===== src/rtl/conv_32_8.sv =====
// 32-bit word to 8-bit byte serializer with a one-word holding register,
// so back-to-back words stream out at one byte per cycle with no gaps.
module conv_32_8 #(
   parameter bit MSB_FIRST = 1'b1
) (
   input  logic        clk,
   input  logic        reset_L,
   input  logic        valid_in,
   input  logic [31:0] data_in,
   output logic        ready_in,
   output logic [7:0]  data_out,
   output logic        valid_out,
   output logic        last_out
);

   typedef enum logic {IDLE, SEND} state_t;

   state_t      r_state;
   logic [1:0]  r_cnt;
   logic [31:0] r_word;
   logic [31:0] r_hold;
   logic        r_hold_v;
   logic [7:0]  r_data;
   logic        r_last;
   logic        w_accept;

   function automatic logic [7:0] f_byte(input logic [31:0] w, input logic [1:0] k);
      logic [1:0] idx;
      logic [7:0] b;
      idx = MSB_FIRST ? (2'd3 - k) : k;
      case (idx)
         2'd0:    b = w[7:0];
         2'd1:    b = w[15:8];
         2'd2:    b = w[23:16];
         default: b = w[31:24];
      endcase
      return b;
   endfunction

   // ready depends only on the holding register, never on valid_in
   assign ready_in  = ~r_hold_v;
   assign w_accept  = valid_in & ~r_hold_v;
   assign data_out  = r_data;
   assign last_out  = r_last;
   assign valid_out = (r_state == SEND);

   always_ff @(posedge clk or negedge reset_L) begin
      if (!reset_L) begin
         r_state  <= IDLE;
         r_cnt    <= 2'd0;
         r_word   <= 32'h0;
         r_hold   <= 32'h0;
         r_hold_v <= 1'b0;
         r_data   <= 8'h00;
         r_last   <= 1'b0;
      end else if (r_state == SEND && r_cnt != 2'd3) begin
         r_cnt  <= r_cnt + 2'd1;
         r_data <= f_byte(r_word, r_cnt + 2'd1);
         r_last <= (r_cnt == 2'd2);
         if (w_accept) begin
            r_hold   <= data_in;
            r_hold_v <= 1'b1;
         end
      end else if (r_hold_v) begin
         // output slot is free here: IDLE, or the last byte is leaving
         r_word   <= r_hold;
         r_data   <= f_byte(r_hold, 2'd0);
         r_cnt    <= 2'd0;
         r_last   <= 1'b0;
         r_state  <= SEND;
         r_hold_v <= 1'b0;
      end else if (w_accept) begin
         r_word  <= data_in;
         r_data  <= f_byte(data_in, 2'd0);
         r_cnt   <= 2'd0;
         r_last  <= 1'b0;
         r_state <= SEND;
      end else begin
         r_state <= IDLE;
         r_data  <= 8'h00;
         r_cnt   <= 2'd0;
         r_last  <= 1'b0;
      end
   end

endmodule

===== config.mk =====
export PLATFORM = asap7
export DESIGN_NAME = conv_32_8
export DESIGN_NICKNAME = d
export VERILOG_FILES = /design/src/rtl/conv_32_8.sv
export SDC_FILE = /design/constraint.sdc
export NUM_CORES = 1
export LEC_CHECK = 0
export ABC_AREA = 0
export BUFFER_PORTS_ARGS = -buffer_cell BUFx2_ASAP7_75t_R
export CORE_MARGIN = 1
export CORE_UTILIZATION = 36
export CORNER = BC
export CTS_CLUSTER_DIAMETER = 30
export DETAILED_ROUTE_END_ITERATION = 8
export GPL_ROUTABILITY_DRIVEN = 0
export PLACE_DENSITY_LB_ADDON = 0.08
export SLEW_MARGIN = 10
export SYNTH_ARGS = -nofsm -noshare
export SYNTH_HDL_FRONTEND = slang
export SYNTH_SLANG_ARGS = --single-unit

===== constraint.sdc =====
# times in ps, capacitances in fF
create_clock -name clk -period 140 [get_ports clk]
set_input_delay 42 -clock clk [delete_from_list [all_inputs] [get_ports clk]]
set_output_delay 42 -clock clk [all_outputs]
set_load 1 [all_outputs]

Yosys cells after proc, flatten, opt, wreduce, memory -nomap -nowiden
Cells that the tools add are included.

Output and inout bits: 11. Word-level logic and storage cells: 34. Register bits: 77.

Reduce and logical (&&, ||, !) cells: 5. Mux-type cells: 12. $add $sub $neg: 2. Bitwise logic cells: 3. Eq/ne operators: 5.

Operator list (number): 32-bit 2-to-1 mux (2); 8-bit 2-to-1 mux (3); 8-bit case mux with 3 select lines (1); 1-bit 2-to-1 mux (5); 2-bit == test (second input constant) (2); 2-bit != test (second input constant) (2); 2-bit AND reduction (2); 2-bit by 1-bit adder with 2-bit output (second input constant) (1); 2-bit by 1-bit == test with 1-bit output (second input constant) (1); 2-bit logical NOT (1); 2-bit 2-to-1 mux (1); 1-bit inverter (2); 2-bit nonzero test (1); 2-bit subtractor (first input constant) (1); 1-bit AND (1); 1-bit logical AND (1).

Depth between registers and ports, before layout
Gate-level depths: netlist of run 1.

Word-level depth: 5. Mapped depth: 6.

Worst setup path after synthesis of run 1
Ideal clock, no wire load.

Path type: register to register. Start: register r_hold_v. End: register r_word[0]. Slack: -17.5 ps. Clock period less this slack: 157.5 ps. Data arrival time: 142.8 ps. Cell stages (with the launch flop): 6. Buffers on the path: 2. Data required time: 125.3 ps. Library setup time: 14.7 ps. Path through: DFFASRHQNx1 -> BUFx3 -> BUFx4f -> NAND2x1 -> OA21x2 -> OA21x2.

Longest elaborated chain between the ends: 4. Elaborated cells on any way between the ends: 5. Those cells by class: mux (1); bitwise (2); reduce/logical (2).

Ends and longest elaborated chain: start: declaration (RTL line 22) `logic r_hold_v;`; start signal: assignment (RTL line 53) `r_hold_v <= 1'b0;`; start signal: assignment (RTL line 62) `r_hold_v <= 1'b1;`; start signal: assignment (RTL line 71) `r_hold_v <= 1'b0;`; 1-bit inverter (RTL line 42) `assign w_accept = valid_in & ~r_hold_v;`; 1-bit AND (RTL line 42); 2-bit nonzero test (no line); 2-bit AND reduction (no line); end signal: assignment (RTL line 66) `r_word <= r_hold;`; end signal: assignment (RTL line 73) `r_word <= data_in;`; end: declaration (RTL line 20) `logic [31:0] r_word;`.

Parallel ways exist; a longest one is shown, timed or not. A chain may end at the register's enable or synchronous reset.

Worst setup path after layout of run 1
Start: register r_state (netlist: valid_out). End: register r_hold[5].

Longest elaborated chain between the ends: 2.

Ends and longest elaborated chain: start: declaration (RTL line 18) `state_t r_state;`; start signal: assignment (RTL line 49) `r_state <= IDLE;`; start signal: assignment (RTL line 70) `r_state <= SEND;`; start signal: assignment (RTL line 77) `r_state <= SEND;`; 1-bit logical AND (RTL line 56) `end else if (r_state == SEND && r_cnt != 2'd3) begin`; 2-bit AND reduction (no line); end signal: assignment (RTL line 61) `r_hold <= data_in;`; end: declaration (RTL line 21) `logic [31:0] r_hold;`.

No other way between the ends.

==> reports/summary.json, run 1 <==
{
  "yosys": {
    "ys_ff_latch": 69,
    "synth.yosys.seq_area_share_pct": 50.5,
    "yosys.cell_types.count": 23,
    "post_synth_inst_count": 344,
    "syn_area_per_cell_um2": 0.151,
    "ys_warn_count": 1,
    "synthesis.area_um2": 51.8
  },
  "drt": {
    "wl_m3_um": 529,
    "final_antenna_net_count": 0,
    "drtPass1Iterations": 4,
    "drt_wl_total_mm": 1.09,
    "avgViaCountPerCell": 5.93,
    "routed-wl-m4_um": 68,
    "drt-wirelength-per-cell_um": 1.76,
    "detail_route.iter0.violations": 59,
    "vias": 3659,
    "m2_wire_length_um": 443,
    "route.detailed.drc": 0
  },
  "sta": {
    "setup_repair_after_global_routing_missed_its_margin": "yes",
    "final-hold-violation-count": 0,
    "final-max-slew-violation-count": 0,
    "maxSlewHeadroom_pct": 84.2,
    "worst-slew-pin-transition_ps": 50.4,
    "final-setup-viol-count": 77,
    "setup-tns-final_ps": -1777,
    "final_critical_path_required_period_ps": 174,
    "period_share_pct": 124,
    "fmaxAchievable_mhz": 5740,
    "postLayoutSetupSlackWorst_ps": -34.2,
    "whs_ps": 5.33,
    "clock_skew_ps": 2.94
  },
  "clock_tree": {
    "htree_num_levels": 3,
    "cts_tree": "built",
    "hold_buffers": 0,
    "root_buffer": "BUFx4_ASAP7_75t_R",
    "worstSkewPairLatency_ps": 47,
    "cts-root-to-sink-buffers": 2,
    "clock_slew_at_reported_path_ffs_ps": 16,
    "clock-sinks": 69,
    "cts_inserted_buffers": 9
  },
  "grt": {
    "grt_pass1_vias": 3549,
    "first_pass_grt_wire_length_mm": 1.75,
    "grt_overflow": 0,
    "grt_start_max_net_pins": 30,
    "grtUsageTotal_pct": 7.26
  },
  "layout": {
    "multi_input_area_um2": 25.1,
    "area_delta_synth_final_pct": 44.4,
    "post_route_cells_drive_above_1_share_pct": 48.6,
    "antenna_diode_instance_count": 0,
    "finalCoreUtilization_pct": 52.7,
    "post-route-cell-area_um2": 74.7,
    "stdcell_count": 617,
    "final_nets": 560,
    "area.sequential_um2": 26.2,
    "final.fill_count": 777
  },
  "power_and_ir_drop": {
    "ir_worst_vdd_uv": 13600,
    "static-leakage-power_nw": 42.9,
    "report.power.total_mw": 5.32,
    "pwr_density_nw_per_um2": 71200
  },
  "setup_path": {
    "crit_arrival_ps": 207,
    "crit_required_ps": 173,
    "timing_worst_setup_path_type": "reg -> reg",
    "rr_startpoint": "valid_out",
    "end_kind": "flop",
    "crit_start_category": "flop",
    "worstPathMaxFanout": 7,
    "cp-startpoint": "valid_out"
  },
  "floorplanning": {
    "placement_rows": 44,
    "initial_core_util_pct": 36.5,
    "coreArea_um2": 142,
    "die_height_um": 14.0,
    "floorplan.die_area_um2": 196,
    "pin_count": 46,
    "chipWidth_um": 14.0
  },
  "job": {
    "max_cap_violations": 0
  },
  "placed_design": {
    "place.port_buffers": 45,
    "dp_cells": 562,
    "dp.final_hpwl_um": 710,
    "placement.cell_area_um2": 62.4,
    "preCtsSetupSlack_ps": -22.9
  },
  "hold_path": {
    "timing.hold.worst.class": "in -> async"
  },
  "run_status": {
    "outcome": "finished, violations left",
    "failed_checks": "negative setup slack"
  }
}
-- cell usage in the layout (no fill, tap or decap), drive strengths merged --
master | netlist | layout
NOR2 | 31 | 31
DFFASRHQN | 69 | 69
AO21 | 38 | 38
AND3 | 2 | 2
OR2 | 9 | 9
OR3 | 1 | 1
OAI21 | 31 | 31
TIEHI | 1 | 69
AND2 | 6 | 6
AOI21 | 2 | 2
AND4 | 1 | 1
BUF | 22 | 139
INV | 30 | 30
AO32 | 8 | 8
OA21 | 35 | 35
NAND2 | 57 | 57
AO22 | 1 | 1
-- synth_stat cells, drive strengths merged --
cell type  count  area, um^2
AO22           1       0.146
OR3            1      0.0875
TIEHI          1      0.0437
INV           30        1.33
NAND2         57        5.16
OAI21         31        3.62
AOI21          2       0.233
OA21          35        3.57
AND2           6       0.525
BUF           22        2.86
AO21          38        3.32
OR2            9       0.787
AO32           8       0.933
NOR2          31        2.71
DFFASRHQN     69        26.2
AND3           2       0.175
AND4           1       0.117
-- worst paths after layout --
check / slack (ps) / cells past startpoint / to
worst max-delay path: -34 / 8 / r_hold[5]
worst min-delay path: 5 / 2 / data_out[1]
worst max register to register: -34 / 8 / r_hold[5]
worst min register to register: 38 / 1 / r_hold[31]
max in group asynchronous: 114 / 2 / r_hold[18]
min in group clk: 5 / 3 / r_hold[22]
-- flip-flops by register name (all words and copies together) (netlist names) --
name and cells:
data_out 8, last_out 1, r_cnt 2, r_hold 32, r_hold_v 1, r_word 24, valid_out 1
-- report_power, final --
group | internal, mW | total, mW | switching, mW
combinational | 1.78 | 3.08 | 1.30
clock | 0.315 | 0.570 | 0.256
sequential | 1.33 | 1.68 | 0.347
total | 3.42 | 5.32 | 1.90
-- timing repair --
item | in CTS | in global routing
pin swaps | 15 | 29
gates cloned | 8 | 0
gates resized for setup | 98 | 45
setup buffers | 28 | 9
setup endpoints to repair | 75 | 77
-- layout make-up --
type	count	share of cell area, %
Sequential cell	69	35.0
Multi-Input combinational cell	222	33.6
Timing Repair Buffer	124	19.7
Tie cell	69	4.04
Tap cell	88	3.43
Clock buffer	15	2.44
Inverter	30	1.81
-- routing by layer --
| layer | part of all wire [%] | GRT usage [%] | up-vias |
|---|---|---|---|
| M5 | 4.2 | 3.08 | 0 |
| M2 | 41 | 16.7 | 2068 |
| M7 | 0 | 0 | - |
| M4 | 6.3 | 1.95 | 38 |
| M1 | - | - | 1411 |
| M6 | 0 | 0 | 0 |
| M3 | 49 | 14.0 | 142 |
-- kinds of logic after synthesis --
logic type             Yosys count  synth area share, %
flip-flops                      69                 50.5
buffers and inverters           52                 8.08
AO/OA/AOI/OAI                  115                 22.8
other                            1               0.0845
AND/OR/NAND/NOR                107                 18.5
-- worst max-delay path, stage by stage (launching register included) --
cell and delay, ps:
DFFASRHQNx1_ASAP7_75t_R 44, INVx2_ASAP7_75t_R 10, BUFx3_ASAP7_75t_R 14, AND4x2_ASAP7_75t_R 32
BUFx6f_ASAP7_75t_R 16, BUFx12f_ASAP7_75t_R 14, BUFx12f_ASAP7_75t_R 14, NAND2x2_ASAP7_75t_R 7
OAI21x1_ASAP7_75t_R 6
No activity file was read; power rests on OpenSTA's default activity.
==> run 2: changes to the inputs <==
REMOVE_ABC_BUFFERS = 1   (was not set)
==> run 2 against run 1 <==
Against the previous run:
- first-iteration DRC count shrank 24%
- sequential power shrank 4%
- via count shrank 0.66%
- register-to-register slack is essentially flat
- the flow still finishes with violations (negative setup slack)
- largest power group unchanged
- design area shrank 4.0%
- combinational power shrank 6%
- wire length grew 5.0%
==> reports/summary.json, run 2 (same netlist as run 1, synthesis figures left out) <==
{
  "placed_design": {
    "preCtsSetupSlack": {"value": -21.3, "unit": "ps", "change": "was -22.9 ps"},
    "place.port_buffers": {"value": 45, "change": "unchanged"},
    "dp.final_hpwl": {"value": 674, "unit": "um", "change": "was 710 um"},
    "placement.cell_area": {"value": 61.5, "unit": "um^2", "change": "was 62.4 um^2"}
  },
  "power_and_ir_drop": {
    "ir_worst_vdd": {"value": 12800, "unit": "uV", "change": "was 13600 uV"},
    "static-leakage-power": {"value": 39.6, "unit": "nW", "change": "was 42.9 nW"},
    "pwr_density": {"value": 71400, "unit": "nW/um^2", "change": "was 71200 nW/um^2"}
  },
  "floorplanning": {
    "coreArea": {"value": 142, "unit": "um^2", "change": "unchanged"},
    "pin_count": {"value": 46, "change": "unchanged"},
    "placement_rows": {"value": 44, "change": "unchanged"},
    "die_height": {"value": 14.0, "unit": "um", "change": "unchanged"},
    "chipWidth": {"value": 14.0, "unit": "um", "change": "unchanged"},
    "initial_core_util": {"value": 36.5, "unit": "%", "change": "unchanged"},
    "floorplan.die_area": {"value": 196, "unit": "um^2", "change": "unchanged"}
  },
  "setup_path": {
    "crit_required": {"value": 173, "unit": "ps", "change": "about the same"},
    "crit_arrival": {"value": 207, "unit": "ps", "change": "about the same"},
    "end_kind": {"value": "flop", "change": "unchanged"},
    "cp_cell_sequence": {"value": "BUFx3 -> BUFx6f -> AND4x2 -> BUFx6f -> BUFx12f -> OA21x2", "change": "was INVx2 -> BUFx3 -> AND4x2 -> BUFx6f -> BUFx12f -> BUFx12f -> NAND2x2 -> OAI21x1"},
    "timing.critical_path.slowest_cell_delay": {"value": 48, "unit": "ps", "change": "was 44 ps"},
    "timing_worst_setup_path_type": {"value": "reg -> reg", "change": "unchanged"},
    "cp-startpoint": {"value": "r_hold_v", "change": "was valid_out"},
    "rr_startpoint": {"value": "r_hold_v", "change": "was valid_out"},
    "cpMostUsedCell": {"value": "BUFx6f_ASAP7_75t_R", "change": "was BUFx12f_ASAP7_75t_R"},
    "crit_start_category": {"value": "flop", "change": "unchanged"},
    "critical_path_buf_inv_count": {"value": 4, "change": "was 5"},
    "worstPathMaxFanout": {"value": 6, "change": "was 7"},
    "timing.critical_path.max_delay_family": {"value": "buffers and inverters", "change": "unchanged"},
    "crit_path_top_delay_cell": {"value": "DFFASRHQNx1_ASAP7_75t_R", "change": "unchanged"}
  },
  "sta": {
    "postLayoutSetupSlackWorst": {"value": -34.2, "unit": "ps", "change": "about the same"},
    "period_share": {"value": 124, "unit": "%", "change": "about the same"},
    "clock_skew": {"value": 2.74, "unit": "ps", "change": "was 2.94 ps"},
    "final-setup-viol-count": {"value": 77, "change": "unchanged"},
    "final-hold-violation-count": {"value": 0, "change": "unchanged"},
    "maxSlewHeadroom": {"value": 78.4, "unit": "%", "change": "was 84.2%"},
    "final_critical_path_required_period": {"value": 174, "unit": "ps", "change": "about the same"},
    "fmaxAchievable": {"value": 5740, "unit": "MHz", "change": "about the same"},
    "setup_repair_after_global_routing_missed_its_margin": {"value": "yes", "change": "unchanged"},
    "worst-slew-pin-transition": {"value": 69.2, "unit": "ps", "change": "was 50.4 ps"},
    "final-max-slew-violation-count": {"value": 0, "change": "unchanged"}
  },
  "grt": {
    "grt_pass1_vias": {"value": 3559, "change": "was 3549"},
    "grt_start_max_net_pins": {"value": 37, "change": "was 30"},
    "grtUsageTotal": {"value": 7.58, "unit": "%", "change": "was 7.26%"},
    "grt_overflow": {"value": 0, "change": "unchanged"},
    "first_pass_grt_wire_length": {"value": 1.82, "unit": "mm", "change": "was 1.75 mm"}
  },
  "layout": {
    "area_delta_synth_final": {"value": 38.6, "unit": "%", "change": "was 44.4%"},
    "post-route-cell-area": {"value": 71.7, "unit": "um^2", "change": "was 74.7 um^2"},
    "antenna_diode_instance_count": {"value": 0, "change": "unchanged"},
    "most-common-layout-cells": {"value": "DFFASRHQNx1_ASAP7_75t_R (69), TIEHIx1_ASAP7_75t_R (69), AO21x1_ASAP7_75t_R (38), OA21x2_ASAP7_75t_R (35), BUFx2_ASAP7_75t_R (35)", "change": "was DFFASRHQNx1_ASAP7_75t_R (69), TIEHIx1_ASAP7_75t_R (69), NAND2x2_ASAP7_75t_R (48), BUFx3_ASAP7_75t_R (41), AO21x1_ASAP7_75t_R (38)"},
    "register_with_the_most_flip_flops": {"value": "r_hold", "change": "unchanged"},
    "final_nets": {"value": 548, "change": "was 560"},
    "largest_register_ffs": {"value": 32, "change": "unchanged"},
    "post_route_cells_drive_above_1_share": {"value": 40.5, "unit": "%", "change": "was 48.6%"}
  },
  "drt": {
    "vias": {"value": 3635, "change": "was 3659"},
    "avgViaCountPerCell": {"value": 6.00, "change": "was 5.93"},
    "drt-wirelength-per-cell": {"value": 1.88, "unit": "um", "change": "was 1.76 um"},
    "final_antenna_net_count": {"value": 0, "change": "unchanged"},
    "drtPass1Iterations": {"value": 3, "change": "was 4"},
    "route.detailed.drc": {"value": 0, "change": "unchanged"},
    "detail_route.iter0.violations": {"value": 45, "change": "was 59"},
    "drt_wl_total": {"value": 1.14, "unit": "mm", "change": "was 1.09 mm"}
  },
  "clock_tree": {
    "clock_slew_at_reported_path_ffs": {"value": 18, "unit": "ps", "change": "was 16 ps"},
    "htree_num_levels": {"value": 3, "change": "unchanged"},
    "cts_inserted_buffers": {"value": 9, "change": "unchanged"},
    "hold_buffers": {"value": 0, "change": "unchanged"},
    "cts-root-to-sink-buffers": {"value": 2, "change": "unchanged"},
    "clock-sinks": {"value": 69, "change": "unchanged"},
    "worstSkewPairLatency": {"value": 47, "unit": "ps", "change": "about the same"},
    "root_buffer": {"value": "BUFx4_ASAP7_75t_R", "change": "unchanged"},
    "cts_tree": {"value": "built", "change": "unchanged"}
  },
  "run_status": {
    "failed_checks": {"value": "negative setup slack", "change": "unchanged"},
    "outcome": {"value": "finished, violations left", "change": "unchanged"}
  },
  "job": {
    "max_cap_violations": {"value": 0, "change": "unchanged"}
  },
  "hold_path": {
    "timing.hold.worst.class": {"value": "in -> reg", "change": "was in -> async"},
    "hold_start": "data_in[10]"
  }
}
==> run 2: tightest hold or removal path, delay by kind of cell <==
family | cells | cell delay (ps)
and+or+nand+nor | 1 | 7
buffers and inverters | 1 | 12
AOI/OAI and AO/OA | 1 | 5
==> run 2: per-layer routing <==
layer / track usage [%] / vias up / wire length, um
M2: 17.3 / 2059 / 458
M1: - / 1388 / -
M5: 2.84 / 0 / 36
M3: 15.0 / 154 / 565
M7: 0 / - / 0
M4: 2.01 / 34 / 82
M6: 0 / 0 / 0
==> run 2: final timing paths <==
| path | end | slack (ps) | cells past startpoint |
|---|---|---|---|
| hold / removal | r_hold[10] | 5 | 3 |
| min in group asynchronous | r_word[18] | 9 | 2 |
| setup reg to reg | r_hold[0] | -34 | 6 |
| max in group asynchronous | r_hold[6] | 109 | 2 |
| hold reg to reg | r_hold[9] | 38 | 1 |
| setup / recovery | r_hold[0] | -34 | 6 |
==> run 2: power by group <==
| group | total, mW | leakage [nW] | switching (mW) | internal [mW] |
|---|---|---|---|---|
| registers | 1.61 | 8.15 | 0.283 | 1.33 |
| logic | 2.91 | 29.9 | 1.23 | 1.68 |
| clock network | 0.600 | 1.59 | 0.271 | 0.329 |
==> run 2: timing repair <==
action | CTS | global route
gates resized for setup | 102 | 10
pin swaps | 7 | 13
cloned | 11 | 0
setup endpoints to repair | 77 | 77
setup buffers | 16 | 5
==> run 2: through the flow <==
step	power (mW)	setup TNS [ps]	hold WS, ps	util, %	instances
after detailed placement	3.83	-1066	38.5	43.4	558
after floorplan	3.09	-14374	25.1	-	390
final	5.12	-2088	5.19	50.6	606
after CTS	5.08	-2014	3.64	49.9	601
after global placement	3.82	-1048	37.3	43.4	558
after global routing	5.32	-2435	2.15	50.6	606
==> run 2: area by class of cell <==
type,count,area [um^2]
multi-input combinational,222,23.1
clock buffer,14,1.81
timing repair buffer,112,13.6
clock inverter,2,0.146
inverter,30,1.33
tap,88,2.57
tie,69,3.02
fill,786,70.0
sequential,69,26.2
